==> config.mk <==
export PLATFORM = ihp-sg13g2
export DESIGN_NAME = paralelo_serial_tx_flat
export DESIGN_NICKNAME = d
export VERILOG_FILES = /design/src/rtl/paralelo_serial_tx_pkg.sv /design/src/rtl/paralelo_serial_tx_if.sv /design/src/rtl/paralelo_serial_tx_piso_shift8.sv /design/src/rtl/paralelo_serial_tx.sv /design/src/flat_wrapper.sv
export SDC_FILE = /design/constraint.sdc
export NUM_CORES = 1
export LEC_CHECK = 0
export BUFFER_PORTS_ARGS = -buffer_cell sg13g2_buf_4
export CAP_MARGIN = 0
export CELL_PAD_IN_SITES_DETAIL_PLACEMENT = 1
export CELL_PAD_IN_SITES_GLOBAL_PLACEMENT = 1
export CORE_AREA = 20 20 83 86
export DETAILED_ROUTE_END_ITERATION = 8
export DIE_AREA = 0 0 103 106
export GPL_TIMING_DRIVEN = 0
export PLACE_DENSITY = 0.56
export SLEW_MARGIN = 15
export SYNTH_ARGS = -nofsm -noshare
export SYNTH_HDL_FRONTEND = slang
export SYNTH_HIERARCHICAL = 1
export SYNTH_SLANG_ARGS = --single-unit
==> constraint.sdc <==
create_clock -name clk_32f -period 0.89 [get_ports clk_32f]
set_input_delay 0.089 -clock clk_32f [delete_from_list [all_inputs] [get_ports clk_32f]]
set_output_delay 0.089 -clock clk_32f [all_outputs]
set_load 0.05 [all_outputs]
==> src/rtl/paralelo_serial_tx_pkg.sv <==
// rtl/paralelo_serial_tx_pkg.sv - shared characters, widths and state encoding for the lane serializer
//   Used by paralelo_serial_tx and its sub-blocks. The receive-side
//   Serial_Paralelo stage decodes the same COM/IDLE characters.
package paralelo_serial_tx_pkg;

  localparam int BYTE_W = 8;

  // Comma used for training/resync, and filler when no data is offered.
  localparam logic [BYTE_W-1:0] COM_CHAR  = 8'hBC;
  localparam logic [BYTE_W-1:0] IDLE_CHAR = 8'h7C;

  typedef enum logic {
    ST_SYNC   = 1'b0,
    ST_ACTIVE = 1'b1
  } tx_state_e;

endpackage

==> src/rtl/paralelo_serial_tx_if.sv <==
// rtl/paralelo_serial_tx_if.sv - byte-side and lane-side signals of the lane serializer
//   data_in/valid_in/enable : upstream -> serializer
//   byte_req                : serializer -> upstream, consume strobe
//   data_out/tx_active      : serializer -> lane / status
interface paralelo_serial_tx_if;
  import paralelo_serial_tx_pkg::*;

  logic [BYTE_W-1:0] data_in;
  logic              valid_in;
  logic              enable;
  logic              byte_req;
  logic              data_out;
  logic              tx_active;

  // Upstream byte source and lane observer.
  modport master (
    output data_in, valid_in, enable,
    input  byte_req, data_out, tx_active
  );

  // The serializer itself.
  modport slave (
    input  data_in, valid_in, enable,
    output byte_req, data_out, tx_active
  );

endinterface

==> src/rtl/paralelo_serial_tx_piso_shift8.sv <==
// rtl/paralelo_serial_tx_piso_shift8.sv - 8-bit load/shift register with bit counter, MSB first
//   clk_32f    : bit clock
//   reset_L    : asynchronous active-low reset
//   load_byte  : byte captured on a load edge
//   load_edge  : high during the cycle whose rising edge loads load_byte
//   serial_out : current serial bit (shift_reg[7])
module piso_shift8
  import paralelo_serial_tx_pkg::*;
(
  input  logic              clk_32f,
  input  logic              reset_L,
  input  logic [BYTE_W-1:0] load_byte,
  output logic              load_edge,
  output logic              serial_out
);

  logic [BYTE_W-1:0] shift_reg_q, shift_reg_d;
  logic [2:0]        bit_cnt_q, bit_cnt_d;

  // bit_cnt resets to 7 so the very first edge after release is a load.
  assign load_edge  = (bit_cnt_q == 3'd7);
  assign serial_out = shift_reg_q[BYTE_W-1];

  always_comb begin
    shift_reg_d = {shift_reg_q[BYTE_W-2:0], 1'b0};
    bit_cnt_d   = bit_cnt_q + 3'd1;
    if (load_edge) begin
      shift_reg_d = load_byte;
      bit_cnt_d   = 3'd0;
    end
  end

  always_ff @(posedge clk_32f or negedge reset_L) begin
    if (!reset_L) begin
      shift_reg_q <= '0;
      bit_cnt_q   <= 3'd7;
    end else begin
      shift_reg_q <= shift_reg_d;
      bit_cnt_q   <= bit_cnt_d;
    end
  end

endmodule

==> src/rtl/paralelo_serial_tx.sv <==
// rtl/paralelo_serial_tx.sv - per-lane transmit serializer: comma training, then data/IDLE bytes
//   clk_32f       : bit clock
//   reset_L       : asynchronous active-low reset
//   bus (slave)   : data_in/valid_in/enable in; byte_req/data_out/tx_active out
//   tx_byte_count : count of valid data bytes sent (only with PS_BYTE_CNT_EN)
//   Optional feature macro: PS_BYTE_CNT_EN
module paralelo_serial_tx
  import paralelo_serial_tx_pkg::*;
#(
  parameter int COM_COUNT = 4,
  parameter int CNT_W     = 3
) (
  input  logic                  clk_32f,
  input  logic                  reset_L,
  paralelo_serial_tx_if.slave   bus
`ifdef PS_BYTE_CNT_EN
  ,
  output logic [15:0]           tx_byte_count
`endif
);

  localparam logic [CNT_W-1:0] COM_LAST = CNT_W'(COM_COUNT - 1);
  localparam logic [CNT_W-1:0] CNT_ONE  = CNT_W'(1);

  tx_state_e         state_q, state_d;
  logic [CNT_W-1:0]  com_cnt_q, com_cnt_d;
  logic [BYTE_W-1:0] next_byte;
  logic              load_edge;
  logic              serial_bit;

  piso_shift8 u_piso (
    .clk_32f    (clk_32f),
    .reset_L    (reset_L),
    .load_byte  (next_byte),
    .load_edge  (load_edge),
    .serial_out (serial_bit)
  );

  assign bus.data_out  = serial_bit;
  assign bus.tx_active = (state_q == ST_ACTIVE);
  assign bus.byte_req  = (state_q == ST_ACTIVE) && load_edge && bus.enable;

  always_comb begin
    state_d   = state_q;
    com_cnt_d = com_cnt_q;
    next_byte = COM_CHAR;
    if (load_edge) begin
      case (state_q)
        ST_SYNC: begin
          if (bus.enable) begin
            // >= rather than == so a resync (which restarts at 1) still
            // completes when COM_COUNT is 1.
            if (com_cnt_q >= COM_LAST) begin
              state_d   = ST_ACTIVE;
              com_cnt_d = '0;
            end else begin
              com_cnt_d = com_cnt_q + CNT_ONE;
            end
          end else begin
            com_cnt_d = '0;
          end
        end
        ST_ACTIVE: begin
          if (bus.enable) begin
            next_byte = bus.valid_in ? bus.data_in : IDLE_CHAR;
          end else begin
            // The COM loaded now is the first of the new training run.
            state_d   = ST_SYNC;
            com_cnt_d = CNT_ONE;
          end
        end
        default: begin
          state_d = ST_SYNC;
        end
      endcase
    end
  end

  always_ff @(posedge clk_32f or negedge reset_L) begin
    if (!reset_L) begin
      state_q   <= ST_SYNC;
      com_cnt_q <= '0;
    end else begin
      state_q   <= state_d;
      com_cnt_q <= com_cnt_d;
    end
  end

`ifdef PS_BYTE_CNT_EN
  logic [15:0] byte_cnt_q, byte_cnt_d;

  assign tx_byte_count = byte_cnt_q;

  always_comb begin
    byte_cnt_d = byte_cnt_q;
    if (bus.byte_req && bus.valid_in) begin
      byte_cnt_d = byte_cnt_q + 16'd1;
    end
  end

  always_ff @(posedge clk_32f or negedge reset_L) begin
    if (!reset_L) begin
      byte_cnt_q <= '0;
    end else begin
      byte_cnt_q <= byte_cnt_d;
    end
  end
`endif

endmodule

==> src/flat_wrapper.sv <==
// flat-port wrapper written by rule: the top's interface ports become plain ports
module paralelo_serial_tx_flat import paralelo_serial_tx_pkg::*;
#(
  parameter int COM_COUNT = 4,
  parameter int CNT_W     = 3
)
  (clk_32f, reset_L, bus_data_in, bus_valid_in, bus_enable, bus_byte_req, bus_data_out, bus_tx_active);
  paralelo_serial_tx_if bus_i ();
  input  logic clk_32f;
  input  logic reset_L;
  input wire logic [$bits(bus_i.data_in)-1:0] bus_data_in;
  input wire logic [$bits(bus_i.valid_in)-1:0] bus_valid_in;
  input wire logic [$bits(bus_i.enable)-1:0] bus_enable;
  output wire logic [$bits(bus_i.byte_req)-1:0] bus_byte_req;
  output wire logic [$bits(bus_i.data_out)-1:0] bus_data_out;
  output wire logic [$bits(bus_i.tx_active)-1:0] bus_tx_active;
  assign bus_i.data_in = bus_data_in;
  assign bus_i.valid_in = bus_valid_in;
  assign bus_i.enable = bus_enable;
  assign bus_byte_req = bus_i.byte_req;
  assign bus_data_out = bus_i.data_out;
  assign bus_tx_active = bus_i.tx_active;
  paralelo_serial_tx #(.COM_COUNT(COM_COUNT), .CNT_W(CNT_W)) u_core (.clk_32f(clk_32f), .reset_L(reset_L), .bus(bus_i));
endmodule
==> results of run 1 <==
[state kept, by name, indices dropped and copies added (netlist names)]
name / flops
u_core/bus.tx_active: 1
u_core/com_cnt_q: 2
u_core/u_piso/bit_cnt_q: 3
u_core/u_piso/shift_reg_q: 8
[cell type report]
type / count / area share
inverter: 6 / 0.0247
sequential: 14 / 0.448
clock buffer: 4 / 0.0223
timing repair buffer: 32 / 0.242
multi-input combinational: 32 / 0.263
[cell families after synthesis]
logic type,count (synthesis),share of synthesized area
AO/OA/AOI/OAI,9,0.0818
XOR/XNOR,1,0.0128
flip-flops,14,0.607
buffers and inverters,7,0.0514
multiplexers,7,0.112
AND/OR/NAND/NOR,15,0.135
[per-layer routing]
| layer | vias to the layer above | global-route usage | wire length [um] |
|---|---|---|---|
| Metal1 | 262 | - | - |
| Metal2 | 208 | 0.0786 | 1250 |
| Metal3 | 2 | 0.0474 | 927 |
| Metal4 | 0 | 0 | 23 |
| Metal5 | - | 0 | 0 |
[cells in the mapped netlist]
cell type  count
dfrbpq_1      14
mux2_1         7
inv_1          5
or2_1          4
o21ai_1        3
a21o_1         2
a21oi_1        2
a22oi_1        2
and3_1         2
nand3_1        2
and2_1         1
buf_8          1
inv_2          1
nand2_1        1
nand2_2        1
nand2b_1       1
nor2b_1        1
nor3_2         1
nor4_1         1
xnor2_1        1
[power groups by stage]
stage | Sequential, W | Clock, W | Combinational, W
6_report | 0.000836 | 0.000212 | 0.0000721
3_3_place_gp | 0.000848 | 0 | 0.0000687
3_5_place_dp | 0.000849 | 0 | 0.0000715
5_1_grt | 0.000836 | 0.000238 | 0.0000789
2_1_floorplan | 0.000854 | 0 | 0.0000172
4_1_cts | 0.000835 | 0.000216 | 0.0000721
[layout by cell type, fill, tap and decap left out, drive strengths merged]
| cell type | netlist | routed |
|---|---|---|
| inv | 6 | 6 |
| and2 | 1 | 1 |
| nand2 | 2 | 2 |
| a21o | 2 | 2 |
| nor2b | 1 | 1 |
| or2 | 4 | 4 |
| dfrbpq | 14 | 14 |
| buf | 1 | 36 |
| a21oi | 2 | 2 |
| a22oi | 2 | 2 |
| o21ai | 3 | 3 |
| mux2 | 7 | 7 |
| nand2b | 1 | 1 |
| and3 | 2 | 2 |
| nand3 | 2 | 2 |
| xnor2 | 1 | 1 |
| nor4 | 1 | 1 |
| nor3 | 1 | 1 |
[critical path: stages, from the launching register on]
cell      delay [ps]
dfrbpq_2         210
nor3_2           130
buf_8            110
nand3_1          140
inv_4             50
nand2_2           60
or2_1            110
mux2_1           110
[path summary, 6_finish.rpt]
check	slack (ps)	startpoint	endpoint
max	-140	u_core/u_piso/bit_cnt_q[1]	u_core/u_piso/shift_reg_q[4]
max reg2reg	-140	u_core/u_piso/bit_cnt_q[1]	u_core/u_piso/shift_reg_q[4]
min in group asynchronous	280	reset_L	u_core/u_piso/shift_reg_q[6]
max in group asynchronous	500	reset_L	u_core/u_piso/bit_cnt_q[1]
min reg2reg	310	u_core/u_piso/shift_reg_q[5]	u_core/u_piso/shift_reg_q[6]
min	120	bus_data_in[0]	u_core/u_piso/shift_reg_q[0]
[through the flow]
step	TNS, ps	hold slack, ps	utilization	area [um^2]
2_1_floorplan	-1030	186	-	1140
3_3_place_gp	-1190	271	0.355	1340
3_5_place_dp	-3780	294	0.363	1370
4_1_cts	-1260	119	0.401	1510
5_1_grt	-2070	119	0.409	1540
6_report	-1420	123	0.409	1540
[timing repair]
item | 4_1_cts | 5_1_grt
pin swaps | 5 | 2
endpoints found under the hold margin | 0 | 0
gates resized for setup | 11 | 2
setup buffers | 12 | 2
setup endpoints to repair | 12 | 12
==> results.md, run 1 <==
* Worst Reg-to-Reg Cells at 7
* Slew at the pin closest to its max-slew limit at 250 ps
* Failing checks: setup timing
* Switching power summed over all nets at 0.000175 W
* Pins over their fanout limit at 0
* Switching power share of the total at 0.157
* Mean instance size in the synthesized netlist at 21.3 um^2
* Placed wire-length estimate after detailed placement at 1560 um
* Final hold vios at 0
* Relative contribution of combinational cells to total power at 0.064
* H-Tree Level Count at 1
* Netlist Area Pre-Place at 1130 um^2
* Antenna viol nets, final at 0
* Post-CTS clock slew at the launch and capture registers of the worst setup and hold paths at 90 ps
* Last weighted congestion value of the routability-driven placer at 0.483
* Fmax at 972 MHz
* Area of the placeable core at 3770 um^2
* Nature of the critical path endpoint: flip-flop
* Overall fraction of global-route tracks in use at 0.0303
* I/O pin total at 15
* Worst Clk Skew at 16.7 ps
* Peak fanout along the critical path at 4
* Standard-cell rows at 16
* Final wirelength at around 2200 um
* Clock share of power at 0.190
* Arrival time reported for the critical path endpoint at 1090 ps
* Initial antenna violation count at 0
* Tap cells at 0
* Setup slack after placement at -411 ps
* Share of the clock period used by the worst path after layout at 1.16
* Leakage at 142 nW
* Clock tree from TritonCTS: built
* Post-cts hold buffer count at 0
* Leading post-synthesis cells by cell area: dfrbpq_1 61%, mux2_1 11%, or2_1 3.2%
* Number of buffer cells added on primary ports at 14
* Overall die height at 106 um
* Clock latency at the later pin of the worst-skew pair at approximately 180 ps
* Area occupied by registers at 691 um^2
* Max-cap violations at 0
* Power share of the sequential group at 0.746
* DIE AREA at 10900 um^2
* Die width at 103 um
* Power per unit of standard cell area at 725 nW/um^2
* Setup violators final at 12
* Global-route wire length before repair at 3430 um
* Clock tree buffer depth at 2
* Clock Tree Root: buf_2
* Data required time of the worst path at around 950 ps
* Max VDD drop at 0.00429 V
* Result of the run: complete, but fails checks
* First-pass iteration count of the detailed router at 4
* Setup Crit Path Kind: reg -> reg
* Number of library cell types mapped by synthesis at 20
* Number of clock buffers inserted by TritonCTS at 3
* Setup repair after global routing missed its margin: true
* Overflow left after global routing at 0
* Wire length per cell after detailed routing at 25.0 um
* DRC violation total after the first TritonRoute iteration at 24
* Pin count of the biggest net entering global routing at 9
* Count of pins over their slew limit at 0
* Class of the tightest hold or removal check: in -> reg
* FF+latch count, synth at 14
* Sequential element share of the synthesized area at 0.607
* Max_slew headroom at 0.900
* Overall power at around 0.0011 W
* Post-synth top area cell: dfrbpq_1
* Final worst setup slack at -139 ps
* Placed Cells incl. Taps at between 70 and 80
* Area share of the largest cell type after synthesis at 0.607
* Internal Dissipation at 0.000944 W
* Final min period at 1030 ps
* Final instance count without filler cells at 88
* Number of nets in the final layout at 101
* Fraction of layout cells with a size suffix above 1 at 0.364
* Vias in the first global route at 525
* Area of combinational cells with multiple inputs at just over 400 um^2
* Post-route DRC violation count at 0
* Cell count after synthesis at 53
* Warning count from the yosys run at 5
* Number of fill cells at approximately 260
* Routed via count at between 400 and 500
* Effective utilization at floorplan at 0.300
* Kind of launch point of the worst setup path: flip-flop
* Number of sinks on the clock net at 14
* Worst hold path stage count at 3
* Relative area change from synthesis to final layout at 36.6%
* Synthesized netlist net count at 65
* Count of inserted antenna diode cells at 0
* Via density at approximately 5.4
(Power assumes the default switching activity.)
==> run 2, diff against run 1 <==
- ABC_AREA: not set -> 1
- PLACE_DENSITY: 0.56 -> 0.6
==> results.md, run 2 <==
* Result of the run: complete, but fails checks
* Failing checks: setup timing
* Number of library cell types mapped by synthesis at 14
* Number of nets in the final layout at 125
* Nature of the critical path endpoint: output pin
* TNS Setup at -1640 ps
* CP Cell Sequence: inv_2 > buf_8 > nand2_2 > buf_8 > inv_8 > nand2_2 > nor2_2 > buf_2 > buf_8
* Max_slew headroom at 0.901
* Overflow left after global routing at 0
* Main synth FF type: dfrbpq_1
* First-pass iteration count of the detailed router at 2
* Final worst setup slack at -193 ps
* Worst hold path stage count at 3
* Cell seen most often among critical-path stages: buf_8
* Initial antenna violation count at 0
* Overall fraction of global-route tracks in use at 0.0337
* Arrival time reported for the critical path endpoint at roughly 990 ps
* Sequential element share of the synthesized area at 0.571
* FF+latch count, synth at 14
* Overall die height at around 110 um
* Wire length per cell after detailed routing at approximately 22 um
* Number of clock buffers inserted by TritonCTS at 3
* Final cell utilization of the core at 0.456
* Post-cts hold buffer count at 0
* Share of the clock period used by the worst path after layout at 1.22
* Power per unit of standard cell area at around 650 nW/um^2
* Number of sinks on the clock net at 14
* Effective utilization at floorplan at 0.318
* Post-synth top area cell: dfrbpq_1
* Cell count after synthesis at between 70 and 80
* Ranking of synthesized cells by instance count: 18 x nand2_1, 14 x dfrbpq_1, 9 x inv_1
* Max-cap violations at 0
* Fmax at 923 MHz
* Crit path largest cell delay at 200 ps
* Number of buffer cells added on primary ports at 14
* Area of the placeable core at ~3800 um^2
* Biggest regs: u_core/u_piso/shift_reg_q x8, u_core/u_piso/bit_cnt_q x3, u_core/com_cnt_q x2
* Most frequent cells in the layout: 18 x nand2_1, 16 x buf_1, 13 x buf_4, 12 x dfrbpq_1, 8 x nand3_1
* Worst Clk Skew at 2.74 ps
* Routed via count at 572
* H-Tree Level Count at 1
* Internal reg-to-reg setup slack at -190 ps
* Kind of launch point of the worst setup path: flip-flop
* Netlist Area Pre-Place at 1200 um^2
* Leakage at 130 nW
* Standard-cell rows at 16
* Leading cell type by number of instances after synthesis: nand2_1
* Last weighted congestion value of the routability-driven placer at just under 0.5
* Endpoint of the worst register-to-register path: u_core/u_piso/shift_reg_q[6]
* Pins over their fanout limit at 0
* Clock latency at the later pin of the worst-skew pair at 180 ps
* Placed wire-length estimate after detailed placement at 1650 um
* Max VDD drop at 0.00541 V
* Die width at 103 um
* Final wirelength at 2510 um
* Synthesized netlist net count at 85
* Data required time of the worst path at ~800 ps
* Leading post-synthesis cells by cell area: dfrbpq_1 57%, nand2_1 11%, nand3_1 6.0%
* Clock tree buffer depth at 2
* Global-route wire length before repair at 4060 um
* Count of inserted antenna diode cells at 0
* Post-CTS clock slew at the launch and capture registers of the worst setup and hold paths at 80 ps
* Fraction of layout cells with a size suffix above 1 at 0.366
* Tap cells at 0
* Setup violators final at 12
* Origin of the worst min-delay path: bus_data_in[0]
* DRC violation total after the first TritonRoute iteration at 25
* I/O pin total at 15
* Class of the tightest hold or removal check: in -> reg
* Flip-flop count of the largest register, all copies and words added at 8
* Final hold vios at 0
* Final min period at approximately 1100 ps
* Peak fanout along the critical path at 8
* DIE AREA at 10900 um^2
* Library cell contributing the largest single delay on the critical path: dfrbpq_1
* Clock tree from TritonCTS: built
* Count of pins over their slew limit at 0
* Slew at the pin closest to its max-slew limit at 247 ps
* Warning count from the yosys run at 5
* Startpoint of the lowest-slack register-to-register path: u_core/u_piso/bit_cnt_q[2]
* Mean instance size in the synthesized netlist at between 15 and 20 um^2
* Vias in the first global route at 626
* Antenna viol nets, final at 0
* Area share of the largest cell type after synthesis at 0.571
* Endpoint, Worst Hold: u_core/u_piso/shift_reg_q[0]
* Via density at 5.11
* Hold Slack at 116 ps
* Post-route DRC violation count at 0
* Most flop-heavy register: u_core/u_piso/shift_reg_q
* Most frequent standard cell in the layout excluding fill and tap cells: nand2_1
* Worst Reg-to-Reg Cells at 12
* Setup Crit Path Kind: reg -> out
* Pin count of the biggest net entering global routing at 9
* Clock Tree Root: buf_2
* Setup repair after global routing missed its margin: true
* Relative area change from synthesis to final layout at 43.2%
-- run 2: cell types whose count changed in the layout (fill, tap and decap cells not counted), moves of 3 or more --
cell / before / now
nand2_1: 0 / 18
nand3_1: 2 / 8
mux2_1: 7 / 0
nand2b_2: 0 / 4
or2_1: 4 / 0
buf_1: 13 / 16
nor2b_1: 1 / 4
-- run 2: final cells by class --
class | count | area (um^2)
repair buffers | 35 | 441
clock buffers | 4 | 34.5
fillers | 269 | 2050
multi-input cells | 49 | 466
inverters | 10 | 88.9
flip-flops and latches | 14 | 689
-- run 2: metrics by stage --
step	total power [W]	worst slack, ps	instances	area (um^2)
finish	0.00113	-193	112	1720
floorplan	0.000882	-328	73	1200
global placement	0.000927	-359	87	1410
detailed placement	0.000931	-491	92	1440
CTS	0.00113	-211	111	1650
global route	0.00116	-325	112	1720
-- run 2: logic make-up after synthesis --
logic type	synth area share
buffers and inverters	0.0498
flip-flops	0.571
AND/OR/NAND/NOR	0.299
AO/OA/AOI/OAI	0.0559
XOR/XNOR	0.0242
-- run 2: report_power, final --
group	internal, W	switching [W]	total, W
Sequential	0.000826	0.0000105	0.000837
Clock	0.0000805	0.000129	0.000209
Combinational	0.0000449	0.0000355	0.0000805
Total	0.000951	0.000175	0.00113
-- run 2: timing repair --
| action | 4_1_cts | 5_1_grt |
|---|---|---|
| endpoints found under the setup margin | 12 | 12 |
| pin swaps | 7 | 4 |
| cloned | 0 | 0 |
| resized for setup | 14 | 11 |
| setup buffers | 15 | 4 |
-- run 2: how the worst max path moves through the flow --
stage	cells past startpoint	endpoint	slack, ps	start
finish	9	bus_byte_req	-190	u_core/u_piso/bit_cnt_q[2]
global route	11	u_core/u_piso/shift_reg_q[6]	-320	u_core/u_piso/bit_cnt_q[1]
CTS	11	u_core/u_piso/shift_reg_q[1]	-210	u_core/u_piso/bit_cnt_q[0]
detailed placement	11	u_core/u_piso/shift_reg_q[1]	-490	u_core/u_piso/bit_cnt_q[1]
global placement	9	u_core/u_piso/shift_reg_q[1]	-360	u_core/u_piso/bit_cnt_q[1]
floorplan	9	u_core/u_piso/shift_reg_q[1]	-330	u_core/u_piso/bit_cnt_q[1]
-- run 2: metal layers --
layer	wire [um]	vias to the layer above	track usage
Metal2	1460	256	0.0920
Metal4	0	0	0
Metal1	-	316	-
Metal3	1040	0	0.0494
Metal5	0	-	0
-- run 2: critical path: cells and delay by family, from the launching register on --
| kind | cells | cell delay (ps) |
|---|---|---|
| AND/OR/NAND/NOR | 3 | 200 |
| buffers and inverters | 6 | 420 |
| flip-flops | 1 | 200 |
==> run 3, diff against run 2 <==
- CELL_PAD_IN_SITES_GLOBAL_PLACEMENT: 1 -> 2
- CORE_AREA: 20 20 83 86 -> not set
- CORE_MARGIN: not set -> 20
- CORE_UTILIZATION: not set -> 30
- DIE_AREA: 0 0 103 106 -> not set
- PLACE_DENSITY: 0.6 -> 0.7
==> results.md, run 3 (same netlist as run 2, synthesis figures left out) <==
* Final wirelength at 2650 um
* Cell seen most often among critical-path stages: nand2_2
* Count of pins over their slew limit at 0
* Library cell contributing the largest single delay on the critical path: dfrbpq_2
* Area after detailed placement at around 1400 um^2
* Relative contribution of combinational cells to total power at 0.072
* Class of the tightest hold or removal check: in -> reg
* Setup Crit Path Kind: reg -> reg
* Vias in the first global route at 640
* Fmax at 899 MHz
* Switching power share of the total at 0.146
* Cell class contributing the biggest share of worst-path delay: simple AND/OR/NAND/NOR gates
* Number of sinks on the clock net at 14
* Share of the clock period used by the worst path after layout at 1.25
* Area of the placeable core at 3800 um^2
* Post-cts hold buffer count at 0
* Peak fanout along the critical path at 3
* Post-route DRC violation count at 0
* Number of nets in the final layout at 131
* Effective utilization at floorplan at 0.316
* Number of clock buffers inserted by TritonCTS at 3
* Global-route wire length before repair at ~4000 um
* Overall power at 0.00112 W
* Clock share of power at 0.179
* Crit path largest cell delay at 210 ps
* Result of the run: complete, but fails checks
* Clock tree buffer depth at 2
* H-Tree Level Count at 1
* Routed via count at 592
* Nature of the critical path endpoint: flip-flop
* Final min period at roughly 1100 ps
* CP Cell Sequence: nor2_2 > buf_8 > nand2_2 > buf_8 > inv_8 > nand2_2 > nor2_2 > nand2_2 > nor2b_1 > nand3_1 > nand2_1
* Final worst setup slack at -222 ps
* Setup repair after global routing missed its margin: true
* Final instance count without filler cells at 118
* Pin count of the biggest net entering global routing at 9
* Placed Cells incl. Taps at 92
* Clock latency at the later pin of the worst-skew pair at 170 ps
* Setup violators final at 12
* Relative area change from synthesis to final layout at 46.5%
* Failing checks: setup timing
* Most frequent standard cell in the layout excluding fill and tap cells: buf_1
* Overall fraction of global-route tracks in use at 0.0354
* Overflow left after global routing at 0
* Final hold vios at 0
* DRC violation total after the first TritonRoute iteration at 23
* Max-cap violations at 0
* Standard-cell rows at 16
* Post-route cell area at 1760 um^2
* Initial antenna violation count at 0
* Pins over their fanout limit at 0
* Clock Tree Root: buf_2
* Flip-flop count of the largest register, all copies and words added at 8
* Fraction of layout cells with a size suffix above 1 at 0.322
* First-pass iteration count of the detailed router at 2
* Max VDD drop at 0.00509 V
* Power per unit of standard cell area at 634 nW/um^2
* Hold Slack at 113 ps
* Final cell utilization of the core at 0.463
* Buffering stage count on the worst path with inverters included at 3
* Power share of the sequential group at 0.750
* Number of buffer cells added on primary ports at 14
* Antenna viol nets, final at 0
* Placed wire-length estimate after detailed placement at 1690 um
* DIE AREA at ~11000 um^2
* Tap cells at 0
* Leakage at 128 nW
* Biggest regs: u_core/u_piso/shift_reg_q x8, u_core/u_piso/bit_cnt_q x3, u_core/com_cnt_q x2
* Clock tree from TritonCTS: built
* I/O pin total at 15
* Worst Clk Skew at 3.98 ps
* Post-CTS clock slew at the launch and capture registers of the worst setup and hold paths at 80 ps
* Die width at ~100 um
* Via density at about 5.0
* Data required time of the worst path at 950 ps
* Most flop-heavy register: u_core/u_piso/shift_reg_q
* Kind of launch point of the worst setup path: flip-flop
* Overall die height at 103 um
* Last weighted congestion value of the routability-driven placer at between 0.4 and 0.5
* Wire length per cell after detailed routing at 22.4 um
* Internal reg-to-reg setup slack at -220 ps
* Switching power summed over all nets at about 0.00016 W
* Arrival time reported for the critical path endpoint at 1170 ps
* Most frequent cells in the layout: 22 x buf_1, 18 x nand2_1, 14 x buf_4, 12 x dfrbpq_1, 8 x nand3_1
* Internal Dissipation at 0.000952 W
* Slew at the pin closest to its max-slew limit at 244 ps
* Max_slew headroom at 0.903
* Count of inserted antenna diode cells at 0
## run 3: cell type report
cell class                 count  area [um^2]
timing repair buffer          41          490
inverter                      10         85.3
multi-input combinational     49          461
fill                         271         2040
sequential                    14          689
clock buffer                   4         34.5
## run 3: final timing paths
kind                            cells past startpoint                    startpoint                            to
worst min register to register                      2  u_core/u_piso/shift_reg_q[6]  u_core/u_piso/shift_reg_q[7]
max in group asynchronous                           2                       reset_L          u_core/bus.tx_active
worst max register to register                     11    u_core/u_piso/bit_cnt_q[1]  u_core/u_piso/shift_reg_q[1]
worst min-delay path                                3                    bus_enable           u_core/com_cnt_q[0]
min in group asynchronous                           2                       reset_L    u_core/u_piso/bit_cnt_q[2]
worst max-delay path                               11    u_core/u_piso/bit_cnt_q[1]  u_core/u_piso/shift_reg_q[1]
## run 3: worst reg2reg max path: cells and delay by family, from the launching register on
kind                   cells  stage delay [ps]
buffers and inverters      3              200
flip-flops                 1              210
AND/OR/NAND/NOR            8              590
## run 3: power groups by stage
stage / logic (W) / registers (W) / clock network (W)
final: 0.0000800 / 0.000836 / 0.000199
after global routing: 0.0000887 / 0.000835 / 0.000228
after global placement: 0.0000768 / 0.000851 / 0
after CTS: 0.0000805 / 0.000835 / 0.000209
after detailed placement: 0.0000803 / 0.000850 / 0
after floorplan: 0.0000257 / 0.000856 / 0
## run 3: metrics by stage
stage                     setup slack [ps]  TNS, ps
after CTS                             -203    -1730
after floorplan                       -328    -2460
final                                 -222    -2170
after global routing                  -291    -3050
after global placement                -382    -3360
after detailed placement              -501    -4920
## run 3: routing by layer
| metal | routed length [um] | up-vias | part of all wire | global-route usage |
|---|---|---|---|---|
| Metal4 | 0 | 0 | 0 | 0 |
| Metal1 | - | 329 | - | - |
| Metal2 | 1570 | 263 | 0.59 | 0.0938 |
| Metal5 | 0 | - | 0 | 0 |
| Metal3 | 1080 | 0 | 0.41 | 0.0533 |
## run 3: repair_timing
action | in CTS | in global routing
hold endpoints to repair | 0 | 0
gates resized for setup | 12 | 9
pin swaps | 6 | 3
gates cloned | 0 | 0
setup buffers | 23 | 3
endpoints found under the setup margin | 12 | 12
